File: src/rtl/alu_pkg.sv
// Shared opcode/funct encodings, FSM state type and captured-request record
// for the shared RV32I ALU arbiter.
package alu_pkg;

  localparam int XLEN_C = 32;

  localparam logic [6:0] OPC_OPIMM = 7'b0010011;
  localparam logic [6:0] OPC_OP    = 7'b0110011;

  localparam logic [2:0] F3_ADD  = 3'b000;
  localparam logic [2:0] F3_SLL  = 3'b001;
  localparam logic [2:0] F3_SLT  = 3'b010;
  localparam logic [2:0] F3_SLTU = 3'b011;
  localparam logic [2:0] F3_XOR  = 3'b100;
  localparam logic [2:0] F3_SR   = 3'b101;
  localparam logic [2:0] F3_OR   = 3'b110;
  localparam logic [2:0] F3_AND  = 3'b111;

  localparam logic [6:0] F7_BASE = 7'b0000000;
  localparam logic [6:0] F7_ALT  = 7'b0100000;

  typedef enum logic [1:0] {
    ST_IDLE = 2'd0,
    ST_EXEC = 2'd1,
    ST_RESP = 2'd2
  } state_e;

  typedef struct packed {
    logic [6:0]        opcode;
    logic [2:0]        funct3;
    logic [6:0]        funct7;
    logic [XLEN_C-1:0] a;
    logic [XLEN_C-1:0] b;
    logic [4:0]        rd;
    logic              wreg;
  } alu_req_t;

endpackage

File: src/rtl/rv_alu.sv
// Combinational RV32I OP / OP-IMM integer ALU; flags any encoding outside
// the supported set and returns zero for it.
module rv_alu
  import alu_pkg::*;
#(
  parameter int XLEN = 32
) (
  input  logic [6:0]      opcode_i,
  input  logic [2:0]      funct3_i,
  input  logic [6:0]      funct7_i,
  input  logic [XLEN-1:0] a_i,
  input  logic [XLEN-1:0] b_i,
  output logic [XLEN-1:0] result_o,
  output logic            err_o
);

  logic       is_op;
  logic       is_imm;
  logic [4:0] shamt;

  assign is_op  = (opcode_i == OPC_OP);
  assign is_imm = (opcode_i == OPC_OPIMM);
  assign shamt  = b_i[4:0];

  always_comb begin
    // NOTE: every output gets a default before the case so no path can infer a latch.
    result_o = '0;
    err_o    = 1'b0;
    if (!is_op && !is_imm) begin
      err_o = 1'b1;
    end else begin
      case (funct3_i)
        F3_ADD: begin
          if (is_imm || funct7_i == F7_BASE) result_o = a_i + b_i;
          else if (funct7_i == F7_ALT)       result_o = a_i - b_i;
          else                               err_o    = 1'b1;
        end
        F3_SLL: begin
          if (funct7_i == F7_BASE) result_o = a_i << shamt;
          else                     err_o    = 1'b1;
        end
        F3_SLT:  result_o = {{(XLEN-1){1'b0}}, ($signed(a_i) < $signed(b_i))};
        F3_SLTU: result_o = {{(XLEN-1){1'b0}}, (a_i < b_i)};
        F3_XOR:  result_o = a_i ^ b_i;
        F3_SR: begin
          if (funct7_i == F7_BASE)     result_o = a_i >> shamt;
          else if (funct7_i == F7_ALT) result_o = XLEN'($signed(a_i) >>> shamt);
          else                         err_o    = 1'b1;
        end
        F3_OR:   result_o = a_i | b_i;
        F3_AND:  result_o = a_i & b_i;
        default: err_o    = 1'b1;
      endcase
    end
  end

endmodule

File: src/rtl/alu_share_arbiter.sv
// Round-robin share of one RV32I ALU between the execute slot (req 0) and the
// address-gen/debug port (req 1): accept, evaluate, then hold the result.
module alu_share_arbiter
  import alu_pkg::*;
#(
  parameter int XLEN    = 32,
  parameter bit RR_INIT = 1'b0
) (
  input  logic              clk,
  input  logic              rst_n,
  input  logic [1:0]        req_valid,
  output logic [1:0]        req_ready,
  input  logic [13:0]       req_opcode,
  input  logic [5:0]        req_funct3,
  input  logic [13:0]       req_funct7,
  input  logic [2*XLEN-1:0] req_op_a,
  input  logic [2*XLEN-1:0] req_op_b,
  input  logic [9:0]        req_rd,
  input  logic [1:0]        req_wreg,
  output logic [1:0]        rsp_valid,
  input  logic [1:0]        rsp_ready,
  output logic [XLEN-1:0]   rsp_data,
  output logic [4:0]        rsp_rd,
  output logic              rsp_wreg,
  output logic              rsp_err
);

  state_e          state_q, state_d;
  logic            last_grant_q;
  logic            owner_q;
  alu_req_t        req_q;
  alu_req_t        sel_req;
  logic [XLEN-1:0] rsp_data_q;
  logic [4:0]      rsp_rd_q;
  logic            rsp_wreg_q;
  logic            rsp_err_q;

  logic            gnt_idx;
  logic            accept;
  logic [XLEN-1:0] alu_res;
  logic            alu_err;

  // On contention the requester that did not win last time is favoured.
  always_comb begin
    gnt_idx   = req_valid[1];
    req_ready = 2'b00;
    if (req_valid == 2'b11) gnt_idx = ~last_grant_q;
    if (rst_n && state_q == ST_IDLE && req_valid[gnt_idx]) req_ready[gnt_idx] = 1'b1;
  end

  assign accept = |(req_valid & req_ready);

  always_comb begin
    sel_req.opcode = gnt_idx ? req_opcode[13:7]          : req_opcode[6:0];
    sel_req.funct3 = gnt_idx ? req_funct3[5:3]           : req_funct3[2:0];
    sel_req.funct7 = gnt_idx ? req_funct7[13:7]          : req_funct7[6:0];
    sel_req.a      = gnt_idx ? req_op_a[2*XLEN-1:XLEN]   : req_op_a[XLEN-1:0];
    sel_req.b      = gnt_idx ? req_op_b[2*XLEN-1:XLEN]   : req_op_b[XLEN-1:0];
    sel_req.rd     = gnt_idx ? req_rd[9:5]               : req_rd[4:0];
    sel_req.wreg   = gnt_idx ? req_wreg[1]               : req_wreg[0];
  end

  always_comb begin
    state_d   = state_q;
    rsp_valid = 2'b00;
    case (state_q)
      ST_IDLE: if (accept) state_d = ST_EXEC;
      ST_EXEC: state_d = ST_RESP;
      ST_RESP: begin
        rsp_valid = 2'b01 << owner_q;
        if (rsp_ready[owner_q]) state_d = ST_IDLE;
      end
      default: state_d = ST_IDLE;
    endcase
  end

  rv_alu #(.XLEN(XLEN)) u_alu (
    .opcode_i (req_q.opcode),
    .funct3_i (req_q.funct3),
    .funct7_i (req_q.funct7),
    .a_i      (req_q.a),
    .b_i      (req_q.b),
    .result_o (alu_res),
    .err_o    (alu_err)
  );

  // NOTE: sequential state uses non-blocking assignments so every register samples pre-edge values.
  always_ff @(posedge clk) begin
    if (!rst_n) begin
      state_q      <= ST_IDLE;
      last_grant_q <= ~RR_INIT;
      owner_q      <= 1'b0;
      rsp_data_q   <= '0;
      rsp_rd_q     <= '0;
      rsp_wreg_q   <= 1'b0;
      rsp_err_q    <= 1'b0;
    end else begin
      state_q <= state_d;
      if (accept) begin
        last_grant_q <= gnt_idx;
        owner_q      <= gnt_idx;
      end
      if (state_q == ST_EXEC) begin
        rsp_data_q <= alu_res;
        rsp_rd_q   <= req_q.rd;
        rsp_wreg_q <= req_q.wreg & ~alu_err;
        rsp_err_q  <= alu_err;
      end
    end
  end

  // NOTE: operand capture is datapath only and is not reset; it is always written before use.
  always_ff @(posedge clk) begin
    if (accept) req_q <= sel_req;
  end

  assign rsp_data = rsp_data_q;
  assign rsp_rd   = rsp_rd_q;
  assign rsp_wreg = rsp_wreg_q;
  assign rsp_err  = rsp_err_q;

endmodule

File: config.mk
export PLATFORM = asap7
export DESIGN_NAME = alu_share_arbiter
export DESIGN_NICKNAME = d
export VERILOG_FILES = /design/src/rtl/alu_pkg.sv /design/src/rtl/rv_alu.sv /design/src/rtl/alu_share_arbiter.sv
export SDC_FILE = /design/constraint.sdc
export NUM_CORES = 1
export LEC_CHECK = 0
export BUFFER_PORTS_ARGS = -buffer_cell BUFx2_ASAP7_75t_R
export CAP_MARGIN = 40
export CORE_UTILIZATION = 39
export CORNER = BC
export CTS_BUF_LIST = BUFx4_ASAP7_75t_R BUFx8_ASAP7_75t_R
export DETAILED_ROUTE_END_ITERATION = 8
export GPL_ROUTABILITY_DRIVEN = 0
export PLACE_DENSITY = 0.57
export SLEW_MARGIN = 5
export SYNTH_ARGS = -nofsm -noshare
export SYNTH_HDL_FRONTEND = slang
export SYNTH_SLANG_ARGS = --single-unit
export TNS_END_PERCENT = 20
File: constraint.sdc
# times in ps, capacitances in fF
create_clock -name clk -period 920 [get_ports clk]
set_input_delay 46 -clock clk [delete_from_list [all_inputs] [get_ports clk]]
set_output_delay 46 -clock clk [all_outputs]
set_load 0.5 [all_outputs]
File: asap7_excerpts/config.mk
# Some lines of asap7/config.mk
# A value set with ?= is a default, which the design's own settings replace.
export DONT_USE_CELLS          = *x1p*_ASAP7* *xp*_ASAP7*
export DONT_USE_CELLS          += SDF* ICG*
export MIN_ROUTING_LAYER       ?= M2
export MIN_CLK_ROUTING_LAYER   ?= M4
export MAX_ROUTING_LAYER       ?= M7
File: asap7_excerpts/tech.lef
# Some lines of asap7/lef/asap7_tech_1x_201209.lef
LAYER M1
  TYPE ROUTING ;
  DIRECTION VERTICAL ;
  PITCH 0.036 ;
  WIDTH 0.018 ;
END M1
LAYER M2
  TYPE ROUTING ;
  DIRECTION HORIZONTAL ;
  WIDTH 0.018 ;
  PITCH 0.045 0.036 ;
END M2
LAYER M3
  TYPE ROUTING ;
  DIRECTION VERTICAL ;
  PITCH 0.036 ;
  WIDTH 0.018 ;
END M3
LAYER M4
  TYPE ROUTING ;
  DIRECTION HORIZONTAL ;
  PITCH 0.048 ;
  WIDTH 0.024 ;
END M4
LAYER M5
  TYPE ROUTING ;
  DIRECTION VERTICAL ;
  PITCH 0.048 ;
  WIDTH 0.024 ;
END M5
LAYER M6
  TYPE ROUTING ;
  DIRECTION HORIZONTAL ;
  PITCH 0.064 ;
  WIDTH 0.032 ;
END M6
LAYER M7
  TYPE ROUTING ;
  DIRECTION VERTICAL ;
  PITCH 0.064 ;
  WIDTH 0.032 ;
  TYPE ROUTING ;
  DIRECTION VERTICAL ;
END M7
# Some lines of asap7/lef/asap7sc7p5t_28_R_1x_220121a.lef
SITE asap7sc7p5t
  CLASS CORE ;
  SIZE 0.054 BY 0.270 ;
END asap7sc7p5t
File: asap7_excerpts/setRC.tcl
# Some lines of asap7/setRC.tcl
# kohm/um and fF/um, for estimates until the routed wires are extracted.
set_layer_rc -layer M2 -resistance 4.62311E-02 -capacitance 1.84542E-01
set_layer_rc -layer M3 -resistance 3.63251E-02 -capacitance 1.53955E-01
set_layer_rc -layer M4 -resistance 2.03083E-02 -capacitance 1.89434E-01
set_layer_rc -layer M5 -resistance 1.93005E-02 -capacitance 1.71593E-01
set_layer_rc -layer M6 -resistance 1.18619E-02 -capacitance 1.76146E-01
set_layer_rc -layer M7 -resistance 1.25311E-02 -capacitance 1.47030E-01
set_wire_rc -signal -resistance 3.23151E-02 -capacitance 1.73323E-01
set_wire_rc -clock -resistance 5.13971E-02 -capacitance 1.44549E-01
File: asap7_excerpts/cells.lib
/* An excerpt, not the whole library; the values are those that the flow read. It holds, for a
   selection of cell families, the type with the most total area after synthesis of run 1. Some
   cells of the worst setup path after layout of run 1 are included. Some of that path's arcs have
   their delay table, with only the index points near the path's slews and loads. Units and nominal
   conditions, the same in each file, are given once. Other cells, attributes and tables are
   omitted. */
/* asap7/lib/NLDM/asap7sc7p5t_AO_RVT_FF_nldm_211120.lib.gz */
library (asap7sc7p5t_AO_RVT_FF_nldm_211120) {
  delay_model : table_lookup;
  capacitive_load_unit (1,ff);
  leakage_power_unit : "1pW";
  time_unit : "1ps";
  voltage_unit : "1V";
  nom_temperature : 0;
  nom_voltage : 0.77;
  operating_conditions (PVT_0P77V_0C) {
    process : 1;
    temperature : 0;
    voltage : 0.77;
  }
  lu_table_template (delay_template_7x7_x1) {
    variable_1 : input_net_transition;
    variable_2 : total_output_net_capacitance;
  }
  cell (AO21x1_ASAP7_75t_R) {
    area : 0.08748;
    pin (Y) {
      direction : output;
      function : "(A1 * A2) + (B)";
      max_capacitance : 46.08;
      timing () {
        related_pin : "A2";
        timing_sense : positive_unate;
        timing_type : combinational;
        cell_fall (delay_template_7x7_x1) {
          index_1 ("10, 20");
          index_2 ("1.44, 2.88, 5.76");
          values ( \
            "17.0571, 20.8193, 27.7271", \
            "19.6835, 23.4778, 30.3877" \
          );
        }
      }
    }
    pin (A1) {
      direction : input;
      capacitance : 0.620008;
      rise_capacitance : 0.620008;
      fall_capacitance : 0.611597;
    }
    pin (A2) {
      direction : input;
      capacitance : 0.634173;
      rise_capacitance : 0.634173;
      fall_capacitance : 0.634001;
    }
    pin (B) {
      direction : input;
      capacitance : 0.634463;
      rise_capacitance : 0.626818;
      fall_capacitance : 0.634463;
    }
  }
}
/* asap7/lib/NLDM/asap7sc7p5t_INVBUF_RVT_FF_nldm_220122.lib.gz */
library (asap7sc7p5t_INVBUF_RVT_FF_nldm_211120) {
  cell (BUFx2_ASAP7_75t_R) {
    area : 0.0729;
    leakage_power () {
      value : 86.9786;
    }
    pin (Y) {
      direction : output;
      function : "A";
      max_capacitance : 92.16;
    }
    pin (A) {
      direction : input;
      capacitance : 0.577042;
      rise_capacitance : 0.577042;
      fall_capacitance : 0.576706;
    }
  }
}
/* asap7/lib/NLDM/asap7sc7p5t_OA_RVT_FF_nldm_211120.lib.gz */
library (asap7sc7p5t_OA_RVT_FF_nldm_211120) {
  lu_table_template (delay_template_7x7_x1) {
    variable_1 : input_net_transition;
    variable_2 : total_output_net_capacitance;
  }
  cell (OA211x2_ASAP7_75t_R) {
    area : 0.11664;
    leakage_power () {
      value : 109.87;
    }
    pin (Y) {
      direction : output;
      function : "(A1 * B * C) + (A2 * B * C)";
      max_capacitance : 92.16;
      timing () {
        related_pin : "A2";
        timing_sense : positive_unate;
        timing_type : combinational;
        cell_fall (delay_template_7x7_x1) {
          index_1 ("5, 10");
          index_2 ("1.44, 2.88, 5.76");
          values ( \
            "22.2619, 25.0591, 29.6048", \
            "23.5575, 26.3436, 30.8953" \
          );
        }
      }
    }
    pin (A1) {
      direction : input;
      capacitance : 0.541166;
      rise_capacitance : 0.536639;
      fall_capacitance : 0.541166;
    }
    pin (A2) {
      direction : input;
      capacitance : 0.570419;
      rise_capacitance : 0.570067;
      fall_capacitance : 0.570419;
    }
    pin (B) {
      direction : input;
      capacitance : 0.437017;
      rise_capacitance : 0.437017;
      fall_capacitance : 0.430291;
    }
    pin (C) {
      direction : input;
      capacitance : 0.447261;
      rise_capacitance : 0.447261;
      fall_capacitance : 0.439142;
    }
  }
}
/* asap7/lib/NLDM/asap7sc7p5t_SIMPLE_RVT_FF_nldm_211120.lib.gz */
library (asap7sc7p5t_SIMPLE_RVT_FF_nldm_250407) {
  lu_table_template (delay_template_7x7) {
    variable_1 : input_net_transition;
    variable_2 : total_output_net_capacitance;
  }
  cell (NAND2x1_ASAP7_75t_R) {
    area : 0.08748;
    cell_leakage_power : 73.0228;
    leakage_power () {
      value : 73.0228;
    }
    pin (Y) {
      direction : output;
      function : "(!A) + (!B)";
      max_capacitance : 46.08;
      timing () {
        related_pin : "B";
        timing_sense : negative_unate;
        timing_type : combinational;
        cell_fall (delay_template_7x7) {
          index_1 ("20, 40, 80");
          index_2 ("0.72, 1.44");
          values ( \
            "7.52647, 9.95867", \
            "9.01385, 12.2779", \
            "10.4924, 14.7092" \
          );
        }
      }
    }
    pin (A) {
      direction : input;
      capacitance : 1.07898;
      rise_capacitance : 1.07898;
      fall_capacitance : 1.04531;
    }
    pin (B) {
      direction : input;
      capacitance : 1.08055;
      rise_capacitance : 1.07894;
      fall_capacitance : 1.08055;
    }
  }
  cell (OR4x1_ASAP7_75t_R) {
    area : 0.10206;
    pin (Y) {
      direction : output;
      function : "(A) + (B) + (C) + (D)";
      max_capacitance : 46.08;
      timing () {
        related_pin : "C";
        timing_sense : positive_unate;
        timing_type : combinational;
        cell_fall (delay_template_7x7) {
          index_1 ("5, 10, 20, 40");
          index_2 ("0.72, 1.44");
          values ( \
            "25.011, 27.8934", \
            "25.9044, 28.7735", \
            "27.6714, 30.5369", \
            "30.6466, 33.6204" \
          );
        }
      }
    }
    pin (A) {
      direction : input;
      capacitance : 0.65693;
      rise_capacitance : 0.65693;
      fall_capacitance : 0.65538;
    }
    pin (B) {
      direction : input;
      capacitance : 0.613645;
      rise_capacitance : 0.602144;
      fall_capacitance : 0.613645;
    }
    pin (C) {
      direction : input;
      capacitance : 0.612334;
      rise_capacitance : 0.599666;
      fall_capacitance : 0.612334;
    }
    pin (D) {
      direction : input;
      capacitance : 0.630443;
      rise_capacitance : 0.61667;
      fall_capacitance : 0.630443;
    }
  }
}
/* asap7/lib/NLDM/asap7sc7p5t_SEQ_RVT_FF_nldm_220123.lib */
library (asap7sc7p5t_SEQ_RVT_FF_nldm_220123) {
  cell (DFFHQNx1_ASAP7_75t_R) {
    area : 0.2916;
    leakage_power () {
      value : 150.698;
    }
    pin (QN) {
      direction : output;
      function : "IQN";
      max_capacitance : 46.08;
    }
    pin (CLK) {
      direction : input;
      capacitance : 0.52201;
      rise_capacitance : 0.517449;
      fall_capacitance : 0.52201;
    }
    pin (D) {
      direction : input;
      capacitance : 0.62135;
      rise_capacitance : 0.62135;
      fall_capacitance : 0.619256;
    }
    ff (IQN,IQNN) {
      clocked_on : "CLK";
      next_state : "!D";
    }
  }
}
# Yosys cells after proc, flatten, opt, wreduce, memory -nomap -nowiden
# Cells that the tools add are included.
dict set report word_totals {
  register_bits 130
  latchBits 0
  mem_bits_rw 0
  rom_bits 0
  out_inout_bits 43
  elab_cells 91
  n_memories 0
}
dict set report classes {
  n_addsub 2
  multipliers 0
  div_mod_pow 0
  magnitude_cmp 5
  eq_ne 15
  n_shift 4
  muxes 32
  bitwise 7
  reduce_logical 12
}
# op n
set ops {}
lappend ops {{$mux W32} 8}
lappend ops {{$pmux W32 S8} 1}
lappend ops {{$lt A32 B32 Y1} 2}
lappend ops {{$add A32 B32 Y32} 1}
lappend ops {{$and A32 B32 Y32} 1}
lappend ops {{$or A32 B32 Y32} 1}
lappend ops {{$shl A32 B5 Y32} 1}
lappend ops {{$shr A32 B5 Y32} 1}
lappend ops {{$sshr A32 B5 Y32} 1}
lappend ops {{$sub A32 B32 Y32} 1}
lappend ops {{$xor A32 B32 Y32} 1}
lappend ops {{$eq A7 B6 Y1 const B} 2}
lappend ops {{$mux W7} 2}
lappend ops {{$eq A3 B3 Y1 const B} 4}
lappend ops {{$mux W1} 12}
lappend ops {{$mux W2} 4}
lappend ops {{$eq A7 B5 Y1 const B} 1}
lappend ops {{$logic_not A7 Y1} 1}
lappend ops {{$eq A3 B2 Y1 const B} 2}
lappend ops {{$pmux W2 S3} 1}
lappend ops {{$mux W5} 1}
lappend ops {{$eq A2 B2 Y1 const B} 2}
lappend ops {{$logic_and A1 B1 Y1} 4}
lappend ops {{$lt A1 B2 Y1 const B} 2}
lappend ops {{other kinds (17)} 20}

# Logic depth before layout (Yosys ltp)
# Gate-level depths: netlist of run 1.
dict set report depth {
  word_depth 11
  mapped_depth 16
  depth_no_buf 15
}

# Cells and area by module
# Synthesis of run 1 repeated with hierarchy kept, for this count alone.
dict set report hier_totals {
  cells_unflattened 2037
  area_unflattened_um2 229.985
}
# module instances cells_each area_each_um2 seq_area_each_um2
set by_module_without_submodules {}
lappend by_module_without_submodules {rv_alu 1 1548 157.712 0.000}
lappend by_module_without_submodules {alu_share_arbiter 1 489 72.273 37.908}

# Worst setup path after synthesis of run 1
# No wires, ideal clock.
dict set report synth_path {
  path_type {reg2reg}
  from {register req_q[6] (netlist bit)}
  to {register rsp_data_q[30], in the netlist rsp_data[30]}
  setup_ps 15.3
  arrival_ps 386.7
  required_ps 904.7
  slack_ps 518.0
  path_stages_with_launch 17
  path_cell_list {DFFHQNx1 BUFx2 BUFx2 BUFx2 BUFx2 OR2x2 FAx1 INVx1 MAJx2 MAJx2 OA22x2 OA211x2 OR5x1 OA211x2 XNOR2x2 AO221x1 AND3x1}
}
dict set report synth_between {
  elab_chain_cells 5
}
# element line_no
set synth_lines {}
lappend synth_lines {{start, declared} alu_share_arbiter.sv:31} ;# alu_req_t req_q;
lappend synth_lines {{start signal, assigned} alu_share_arbiter.sv:114} ;# if (accept) req_q <= sel_req;
lappend synth_lines {{$sub A32 B32 Y32 / $sshr A32 B5 Y32 (equally long branches)} {rv_alu.sv:35, rv_alu.sv:47}}
lappend synth_lines {{$mux W32, on equally long branches} {rv_alu.sv:35, rv_alu.sv:47}}
lappend synth_lines {{$mux W32, on equally long branches} {rv_alu.sv:34, rv_alu.sv:46}}
lappend synth_lines {{$pmux W32 S8 (*)} rv_alu.sv:32} ;# case (funct3_i)
lappend synth_lines {{$mux W32 (*)} rv_alu.sv:29} ;# if (!is_op && !is_imm) begin
lappend synth_lines {{end signal, assigned} alu_share_arbiter.sv:104} ;# rsp_data_q <= alu_res;
lappend synth_lines {{end, declared} alu_share_arbiter.sv:33} ;# logic [XLEN-1:0] rsp_data_q;
# Every way passes the cells marked *; elsewhere a longest branch is shown, timed or not.
# A chain may end at the register's enable or synchronous reset.

# Final worst setup path of run 1
dict set report layout_path {
  from {register req_q[7] (netlist bit)}
  to {register rsp_data_q[0], in the netlist rsp_data[0]}
}
dict set report layout_between {
  elab_chain_cells 5
}
# element line_no
set layout_lines {}
lappend layout_lines {{parallel branches: the longest is 3 deep, another holds $lt A32 B32 Y1} -}
lappend layout_lines {{$pmux W32 S8 (*)} rv_alu.sv:32}
lappend layout_lines {{$mux W32 (*)} rv_alu.sv:29}
# Every way passes the cells marked *.

# The excerpt's cells in the synthesized netlist of run 1
# cell n area_um2
set synth_cells_by_type {}
lappend synth_cells_by_type {DFFHQNx1 130 37.908}
lappend synth_cells_by_type {OA211x2 233 27.177}
lappend synth_cells_by_type {NAND2x1 208 18.196}
lappend synth_cells_by_type {BUFx2 199 14.507}
lappend synth_cells_by_type {AO21x1 150 13.122}
lappend synth_cells_by_type {OR4x1 17 1.735}
lappend synth_cells_by_type {{other types (34)} 1248 123.070}
lappend synth_cells_by_type {{all cells} 2185 235.715}

# Worst setup path after layout of run 1, arc by arc
# With extracted wires. A load is pins plus wire; the timer also models wire resistance, so a delay can differ from the table's value at that load.
dict set report layout_launch {
  path_type {reg2reg}
  launch_clock_arrival_ps 56.1
}
# cell arc edge_in_out input_wire_delay_ps in_slew_ps load_cap_fF arc_delay_ps
set layout_path_arcs {}
lappend layout_path_arcs {DFFHQNx1 {CLK -> QN} {rise -> rise} 0.0 11.9 0.73 35.8}
lappend layout_path_arcs {BUFx3 {A -> Y} {rise -> rise} 0.1 12.4 44.56 44.8}
lappend layout_path_arcs {INVx2 {A -> Y} {rise -> fall} 1.0 101.9 0.71 8.7}
lappend layout_path_arcs {BUFx3 {A -> Y} {fall -> fall} 0.0 15.1 17.21 27.2}
lappend layout_path_arcs {BUFx16f {A -> Y} {fall -> fall} 0.5 34.8 53.18 25.4}
lappend layout_path_arcs {NAND2x1 {B -> Y} {fall -> rise} 23.7 79.3 3.74 34.0}
lappend layout_path_arcs {AO31x2 {A1 -> Y} {rise -> rise} 0.2 41.6 3.18 26.0}
lappend layout_path_arcs {AO21x1 {A1 -> Y} {rise -> rise} 0.3 14.9 4.80 25.0}
lappend layout_path_arcs {AO21x1 {A1 -> Y} {rise -> rise} 1.0 32.8 4.54 26.4}
lappend layout_path_arcs {AOI221x1 {B1 -> Y} {rise -> fall} 1.0 31.5 3.11 27.7}
lappend layout_path_arcs {OR2x2 {A -> Y} {fall -> fall} 0.3 39.4 2.51 25.2}
lappend layout_path_arcs {AO21x1 {A2 -> Y} {fall -> fall} 0.1 11.4 1.71 18.1}
lappend layout_path_arcs {OR3x1 {C -> Y} {fall -> fall} 0.2 12.3 0.54 20.4}
lappend layout_path_arcs {OA211x2 {C -> Y} {fall -> fall} 0.0 9.2 1.80 29.1}
lappend layout_path_arcs {FAx1 {CI -> CON} {fall -> rise} 0.2 12.2 1.11 17.7}
lappend layout_path_arcs {NAND2x1 {B -> Y} {rise -> fall} 0.1 40.8 0.68 8.8}
lappend layout_path_arcs {AO32x1 {A3 -> Y} {fall -> fall} 0.1 19.3 0.73 25.2}
lappend layout_path_arcs {OR4x1 {C -> Y} {fall -> fall} 0.1 10.6 0.72 26.0}
lappend layout_path_arcs {OA211x2 {A2 -> Y} {fall -> fall} 0.1 9.7 0.67 22.0}
dict set report layout_path_end {
  arrival_ps 558.7
  required_ps 967.2
  slack_ps 408.5
}

==> results of run 1 <==
-- per-stage QoR --
step / std cells / instance area [um^2] / setup WS [ps] / total power [uW] / hold WS (ps)
finish: 2438 / 251 / 408 / 1940 / 15.2
global route: 2438 / 251 / 411 / 1990 / 12.1
CTS: 2435 / 250 / 439 / 1920 / 9.14
detailed placement: 2404 / 245 / 437 / 1720 / 35.7
global placement: 2398 / 244 / 413 / 1710 / 35.3
floorplan: 2185 / 236 / 518 / 1550 / 34.0
-- layout make-up --
type | count | area (um^2)
Fill cell | 3096 | 345
Inverter | 222 | 9.75
Timing Repair Buffer | 246 | 20.1
Clock buffer | 22 | 3.70
Multi-Input combinational cell | 1629 | 173
Clock inverter | 9 | 0.685
Tap cell | 180 | 5.25
Sequential cell | 130 | 37.9
-- flip-flops by register name, indices dropped and copies added (netlist names) --
name,cells
req_q,87
rsp_wreg,1
rsp_err,1
owner_q,1
state_q,2
last_grant_q,1
rsp_rd,5
rsp_data,32
-- cells by family after synthesis --
| kind of cell | Yosys count | synth area share [%] |
|---|---|---|
| adders and majority gates | 55 | 3.12 |
| AOI/OAI and AO/OA | 866 | 41.9 |
| and+or+nand+nor | 651 | 24.5 |
| DFF | 130 | 16.1 |
| buffers and inverters | 426 | 10.5 |
| xor gates and xnor gates | 57 | 3.88 |
-- layout by cell type, fill, tap and decap left out, drive strengths merged, types with 2 or more instances in the layout --
cell type / instances
BUF: 268
OA211: 233
INV: 231
NAND2: 208
OA21: 161
AO21: 150
DFFHQN: 130
AOI21: 124
AND2: 112
OR2: 103
OR3: 97
AND3: 58
MAJ: 53
AO221: 46
OAI21: 46
XNOR2: 38
NOR2: 34
AO32: 32
XOR2: 19
AO22: 18
OR4: 17
OA22: 16
AND4: 14
OAI22: 10
AOI211: 10
AOI22: 7
AO31: 4
OR5: 3
OA222: 3
AOI221: 2
NOR3: 2
NAND3: 2
OA31: 2
FA: 2
-- power by group through the flow --
stage | Combinational [uW] | Clock [uW] | Sequential, uW
2_1_floorplan | 1240 | 0 | 308
3_3_place_gp | 1310 | 0 | 406
3_5_place_dp | 1310 | 0 | 407
4_1_cts | 1320 | 201 | 400
5_1_grt | 1370 | 207 | 406
6_report | 1340 | 198 | 401
-- layer usage --
metal | up-vias | global-route usage (%) | part of all wire (%)
M1 | 7881 | - | -
M2 | 11500 | 28.0 | 37
M3 | 1596 | 24.6 | 47
M4 | 208 | 5.10 | 13
M5 | 0 | 3.24 | 3.6
M6 | 0 | 0 | 0
M7 | - | 0 | 0
-- worst min-delay path by stage --
stage,cells after the start,end,slack [ps],from
floorplan,1,rsp_data[17]$_SDFFE_PN0P_,34,rsp_data[17]$_SDFFE_PN0P_
global placement,1,req_q[70]$_DFFE_PP_,35,req_q[70]$_DFFE_PP_
detailed placement,1,rsp_data[17]$_SDFFE_PN0P_,36,rsp_data[17]$_SDFFE_PN0P_
CTS,3,state_q[1]$_SDFFE_PN0P_,9,rsp_ready[1]
global route,3,state_q[1]$_SDFFE_PN0P_,12,rsp_ready[1]
finish,3,state_q[1]$_SDFFE_PN0P_,15,rsp_ready[1]
-- worst max-delay path: stages, from the launching register on --
cell	delay [ps]
DFFHQNx1	36
BUFx3	45
INVx2	9
BUFx3	27
BUFx16f	25
NAND2x1	34
AO31x2	26
AO21x1	25
AO21x1	26
AOI221x1	28
OR2x2	25
AO21x1	18
OR3x1	20
OA211x2	29
FAx1	18
NAND2x1	9
AO32x1	25
OR4x1	26
OA211x2	22
==> out/results.ini, run 1 <==
[clocking]
post_cts_resized=0
worst_setup_hold_path_clk_slew_ps=12
tritoncts=built
insertion_delay_ps=57
cts_buffer_depth=2
clockRootBuffer=BUFx8
postCtsSetupRepairBufs=0
cts_buffers=17
htreeDepth=4
cts_hold_buf=0
clock_sinks=130

[detailed_routing]
wl_m2_mm=2.78
route.vias.total=21200
drt_pass1_iterations=4
wire_per_inst_um=3.11
viasPerCell=8.70
drc=0
wl_m4_um=980
wl_m3_mm=3.54
ant_nets=0
drt_wl_total_mm=7.58
drtIter0Drc=601

[timing]
relSlewSlack_pct=40.7
fin_crit_ps=512
finalSetupViolCount=0
fin_worst_skew_ps=9.59
fmax_mhz=1950
finalCritPeriodShare_pct=55.6
fin_setup_tns_ps=0
hold_viol=0
worst_pin_slew_ps=190
drv_slew=0
rsz0062_at_grt=false

[die]
dieArea_um2=707
chipWidth_um=26.6
io-pin-count=223
coreArea_um2=596
num_rows=90
die_y_um=26.6
start_util_pct=39.6

[power_and_ir_drop]
p_int_uw=1060
power_leakage_uw=0.168
power.net_switching_uw=877
sw_frac_of_total_pct=45.3
peakVddDrop_v=0.00186
p_per_area_nw_per_um2=7730
seq_power_share_pct=20.7
p_comb_share_pct=69.1
p_clk_share_pct=10.2

[worst_setup_path]
critPathRequiredTime_ps=967
worstSetupEndpoint=rsp_data[0]$_SDFFE_PN0P_
critical_path_class=flip-flop to flip-flop
crit_path_start_kind=flip-flop
reg2reg_depth=18
r2r_slack_ps=408
crit_arrival_ps=559
critPathCaptureType=flip-flop
r2r-start=req_q[7]$_DFFE_PP_
reg2reg_to=rsp_data[0]$_SDFFE_PN0P_
cp_max_fo=73
cp-startpoint=req_q[7]$_DFFE_PP_

[yosys]
synth.distinct_cells=40
ys_top_cells_by_area=DFFHQNx1 (16%), OA211x2 (12%), NAND2x1 (7.7%), OA21x2 (7.0%), BUFx2 (6.2%)
synth_seq_cells=130
post-synth-top-count-cell=OA211x2
ys_seq_area_share_pct=16.1
avgSynthCellArea_um2=0.108
yosys_warnings=1
synth_top_flop_cell=DFFHQNx1
syn_nets=2367
synth_commonest_cells=OA211x2 (233), INVx1 (222), NAND2x1 (208)
netlist_instances=2185
yosys.area.top_type_share_pct=16.1
synth_top_cell_by_area=DFFHQNx1
postSynth.asyncResetShare_pct=0
syn_area_um2=236

[final_layout]
drive_above_1_share_pct=45.6
finalCoreUtilization_pct=42.1
nets=2428
syn2layout_area_growth_pct=6.29
num_antenna_cells=0

[global_route]
grt_pass1_wl_mm=10.8
grt_pass1_vias=18500
grt_max_degree=91
overflow=0
track_usage_pct=12.5

[run_status]
status=finished, final reports clean

[worst_hold_path]
hold_class=primary input to flip-flop

[place]
portBuffers=222
dp_hpwl_mm=6.02

[job]
maxCapViolations=0

Power figures use the tool's default switching activity.
==> inputs of run 2 (changes only) <==
Clock period 920 ps to 490 ps, I/O delays scaled along.
==> run 2 against run 1 <==
Net effect:
- the flow now finishes with violations (slew limit)
- clock skew is 6.3 ps higher
- die area stayed put
- cell count is 8.4% higher
- register-to-register slack worse by 350 ps
- clock-buffer cell count is 3 lower
- highest routed layer is now M7
- design area is 6.0% higher
- first-iteration DRC count is 32% higher
- critical path depth is 3 lower
- utilization is 2.5 points higher
==> out/results.ini, run 2 (same netlist as run 1, synthesis figures left out) <==
[run_status]
status=finished, violations left
violations=slew limit

[die]
start_util_pct=39.6
chipWidth_um=26.6
dieArea_um2=707
num_rows=90
die_y_um=26.6
coreArea_um2=596
io-pin-count=223

[final_layout]
syn2layout_area_growth_pct=12.6
regArea_um2=37.9
top_register=req_q
drive_above_1_share_pct=50.1
largest_reg_flops=87
nets=2633
final_cell_mix=BUFx2 (404), OA211x2 (233), INVx1 (219), NAND2x1 (207), OA21x2 (161)
layout_commonest_cell=BUFx2
nFillCells=3081
multi_input_area_um2=173
num_antenna_cells=0

[detailed_routing]
route.vias.total=22300
drc=0
drt_pass1_iterations=4
viasPerCell=8.43
wl_m2_mm=2.81
drt_wl_total_mm=7.84
drtIter0Drc=793
wl_m4_mm=1.16
ant_nets=0
wire_per_inst_um=2.97
wl_m3_mm=3.60

[power_and_ir_drop]
power_leakage_uw=0.178
seq_power_share_pct=19.0
p_comb_share_pct=70.8
power.net_switching_uw=1680
p_clk_share_pct=10.1
finalPower_uw=3690
peakVddDrop_v=0.00325
p_per_area_nw_per_um2=13900
p_int_uw=2010
sw_frac_of_total_pct=45.6

[worst_setup_path]
cp-startpoint=req_q[44]$_DFFE_PP_
crit_path_start_kind=flip-flop
cp.depth=15
cp_max_fo=14
critPathCaptureType=flip-flop
r2r_slack_ps=54
r2r-start=req_q[44]$_DFFE_PP_
critPathBufInv=0
cp_cell_sequence=XNOR2x2 > AND2x2 > AND3x1 > AO21x1 > AO21x1 > AOI221x1 > OR2x2 > AO21x1 > OR3x1 > OA211x2 > FAx1 > NAND2x1 > AO32x1 > OR4x1 > OA211x2
crit_path_frequent_cell=AO21x1
crit_arrival_ps=486
reg2reg_depth=15
slowest_stage=DFFHQNx1
critPathRequiredTime_ps=540
critical-path-top-delay-family=compound AO/OA/AOI/OAI gates
slowest_delay_ps=69
reg2reg_to=rsp_data[0]$_SDFFE_PN0P_
worstSetupEndpoint=rsp_data[0]$_SDFFE_PN0P_
critical_path_class=flip-flop to flip-flop

[place]
dp_hpwl_mm=6.16
post-place-ws_ps=69.2
portBuffers=222

[job]
maxCapViolations=0

[timing]
fin_crit_ps=436
drv_slew=6
fin_worst_skew_ps=15.9
fin_setup_tns_ps=0
fmax_mhz=2290
finalCritPeriodShare_pct=88.9
rsz0062_at_grt=false
hold_viol=0
worst_slack_ps=54.2
relSlewSlack_pct=-1.04
finalSetupViolCount=0
worst_pin_slew_ps=323

[clocking]
tritoncts=built
worst_setup_hold_path_clk_slew_ps=14
cts_buffer_depth=2
clock_sinks=130
insertion_delay_ps=64
htreeDepth=4
cts_buffers=17
clockRootBuffer=BUFx8

[global_route]
grt_pass1_vias=19200
grt_pass1_wl_mm=11.2
track_usage_pct=12.9
overflow=0
grt_max_degree=94

[worst_hold_path]
min_from=req_op_a[7]
hold_class=primary input to flip-flop

==> run 2: layout make-up <==
cell class                      instances  share of cell area (%)
Inverter                              222                    3.67
Clock buffer                           19                    1.20
Tap cell                              180                    1.98
Multi-Input combinational cell       1629                    65.2
Timing Repair Buffer                  451                    13.1
Clock inverter                         13                   0.555
Sequential cell                       130                    14.3
==> run 2: worst min path at each step <==
stage | cells past startpoint | endpoint
after floorplan | 1 | rsp_data[17]$_SDFFE_PN0P_
after global placement | 1 | rsp_data[17]$_SDFFE_PN0P_
after detailed placement | 1 | rsp_data[28]$_SDFFE_PN0P_
after CTS | 4 | req_q[41]$_DFFE_PP_
after global routing | 5 | req_q[45]$_DFFE_PP_
final | 5 | req_q[45]$_DFFE_PP_
==> run 2: power by group through the flow <==
stage | clock [uW] | sequential, uW | combinational, uW
2_1_floorplan | 0 | 578 | 2330
3_3_place_gp | 0 | 709 | 2510
3_5_place_dp | 0 | 714 | 2520
4_1_cts | 379 | 702 | 2560
5_1_grt | 394 | 712 | 2680
6_report | 375 | 703 | 2620
==> run 2: repair_timing <==
action / in CTS / in global routing
hold buffers: 163 / 19
setup buffers: 0 / 0
resized for setup: 0 / 0
hold endpoints to repair: 82 / 14
==> run 2: metal layers <==
metal	GRT usage, %	up-vias	part of all wire (%)
M7	0.0714	-	0.051
M6	0.0354	2	0.038
M5	3.03	7	3.3
M4	6.34	225	15
M3	24.5	1863	46
M2	29.3	11900	36
M1	-	8292	-
==> run 2: through the flow <==
stage | cells | area, um^2 | util, % | hold WS, ps
after global routing | 2644 | 266 | 44.6 | 0.134
after detailed placement | 2428 | 247 | 41.5 | 35.7
after CTS | 2623 | 263 | 44.2 | 0.00481
after floorplan | 2185 | 236 | - | 34.0
after global placement | 2425 | 246 | 41.3 | 35.2
final | 2644 | 266 | 44.6 | 1.51
==> run 2: worst min-delay path, cell delays in order <==
cell	delay, ps
BUFx2	11
NAND2x1	7
OA211x2	16
BUFx2	12
AOI21x1	5
==> inputs of run 3 (changes only) <==
Settings changed: CORE_MARGIN from default to 1.5, CTS_CLUSTER_SIZE from default to 8.
==> run 3 against run 2 <==
Net effect:
- first-iteration DRC count shrank 3.8%
- utilization shrank 0.21 points
- clock-buffer cell count decreased by 2
- sequential power down 0.9%
- critical endpoint unchanged
- non-clock buffer count shrank 8
- combinational power about the same
- global-route usage down 0.91 points
- sequential cell count unchanged
- hold slack better by 1.0 ps
- clock power is 5.3% higher
- the run now ends clean
==> out/results.ini, run 3 (same netlist as run 1, synthesis figures left out) <==
[worst_setup_path]
reg2reg_to=rsp_data[0]$_SDFFE_PN0P_
critPathRequiredTime_ps=541
critPathCaptureType=flip-flop
slowest_stage=DFFHQNx1
crit_arrival_ps=485
crit_path_start_kind=flip-flop
critical_path_class=flip-flop to flip-flop
slowest_delay_ps=70
r2r-start=req_q[44]$_DFFE_PP_
r2r_slack_ps=56
cp_max_fo=14
reg2reg_depth=15
cp_cell_sequence=XNOR2x2 > AND2x2 > AND3x1 > AO21x1 > AO21x1 > AOI221x1 > OR2x2 > AO21x1 > OR3x1 > OA211x2 > FAx1 > NAND2x1 > AO32x1 > OR4x1 > OA211x2
crit_path_frequent_cell=AO21x1

[detailed_routing]
viasPerCell=8.43
wire_per_inst_um=3.01
route.vias.total=22200
drt_wl_total_mm=7.93
wl_m4_mm=1.10
ant_nets=0
wl_m3_mm=3.61
wl_m2_mm=2.88
drtIter0Drc=763
drc=0
drt_pass1_iterations=4

[die]
dieArea_um2=761
start_util_pct=39.5
num_rows=90
io-pin-count=223
chipWidth_um=27.6
die_y_um=27.6
coreArea_um2=597

[final_layout]
num_antenna_cells=0
final_cell_mix=BUFx2 (398), OA211x2 (233), INVx1 (219), NAND2x1 (207), OA21x2 (161)
nets=2625
finalCoreUtilization_pct=44.4
drive_above_1_share_pct=50.0
nFillCells=3114
largest_reg_flops=87
syn2layout_area_growth_pct=12.3
multi_input_area_um2=173
layout_commonest_cell=BUFx2
regArea_um2=37.9
top_register=req_q

[worst_hold_path]
hold_class=primary input to flip-flop
min_from=req_op_b[0]
worstHoldEndpoint=req_q[6]$_DFFE_PP_
hold_path_depth=4

[power_and_ir_drop]
peakVddDrop_v=0.00350
p_per_area_nw_per_um2=14000
power_leakage_uw=0.177

[timing]
fin_setup_tns_ps=0
worst_slack_ps=56.2
fin_crit_ps=434
fmax_mhz=2310
finalCritPeriodShare_pct=88.5
finalSetupViolCount=0
drv_slew=0
relSlewSlack_pct=31.5
rsz0062_at_grt=false
hold_viol=0
worst_pin_slew_ps=219
fin_worst_skew_ps=8.57

[clocking]
postCtsSetupRepairBufs=0
clockRootBuffer=BUFx8
clock_sinks=130
insertion_delay_ps=58
htreeDepth=4
tritoncts=built
cts_buffer_depth=2
post_cts_resized=0
cts_buffers=17
worst_setup_hold_path_clk_slew_ps=15

[place]
portBuffers=222
post-place-ws_ps=65.1
dp_hpwl_mm=6.24

[global_route]
grt_pass1_vias=19200
grt_pass1_wl_mm=11.4
overflow=0
track_usage_pct=12.0
grt_max_degree=86

[job]
maxCapViolations=0

[run_status]
status=finished, final reports clean

run 3: cell type report:
type                    instances  share of cell area, %
flip-flops and latches        130                   14.3
clock buffers                  17                   1.12
well taps                     180                   1.98
inverters                     222                   3.68
clock inverters                15                  0.804
multi-input cells            1629                   65.4
repair buffers                443                   12.7
run 3: report_power, final:
| part | total (uW) | internal, uW | switching, uW |
|---|---|---|---|
| combinational | 2600 | 1300 | 1310 |
| clock | 395 | 185 | 210 |
| sequential | 697 | 518 | 179 |
run 3: per-layer routing:
layer / part of all wire (%) / global-route usage [%] / up-vias
M1: - / - / 8276
M2: 36 / 27.2 / 11900
M3: 46 / 23.0 / 1753
M4: 14 / 5.20 / 241
M5: 4.2 / 3.33 / 14
M6: 0.076 / 0 / 0
M7: 0 / 0 / -
run 3: critical path, delay by kind of cell, from the launching register on:
kind	cells	cell delay (ps)
AOI/OAI and AO/OA	7	182
and+or+nand+nor	6	116
DFF	1	70
xor gates and xnor gates	1	34
adders and majority gates	1	18
run 3: per-stage QoR:
step	cell area, um^2	total power (uW)	instances	hold WS (ps)
2_1_floorplan	236	2900	2185	34.0
3_3_place_gp	246	3210	2425	35.3
3_5_place_dp	246	3220	2426	36.0
4_1_cts	264	3650	2632	1.93
5_1_grt	265	3790	2636	2.44
6_report	265	3700	2636	2.52
run 3: what timing repair did:
item	in CTS	in global routing
setup endpoints to repair	0	0
hold endpoints to repair	86	1
hold buffers	174	2
run 3: worst max path at each step:
stage | startpoint | endpoint | slack [ps] | cells after the start
5_1_grt | req_q[44]$_DFFE_PP_ | rsp_data[0]$_SDFFE_PN0P_ | 49 | 15
3_3_place_gp | req_q[44]$_DFFE_PP_ | rsp_data[0]$_SDFFE_PN0P_ | 69 | 15
3_5_place_dp | req_q[44]$_DFFE_PP_ | rsp_data[0]$_SDFFE_PN0P_ | 65 | 15
4_1_cts | req_q[44]$_DFFE_PP_ | rsp_data[0]$_SDFFE_PN0P_ | 68 | 15
2_1_floorplan | req_q[6]$_DFFE_PP_ | rsp_data[30]$_SDFFE_PN0P_ | 88 | 16
6_report | req_q[44]$_DFFE_PP_ | rsp_data[0]$_SDFFE_PN0P_ | 56 | 15
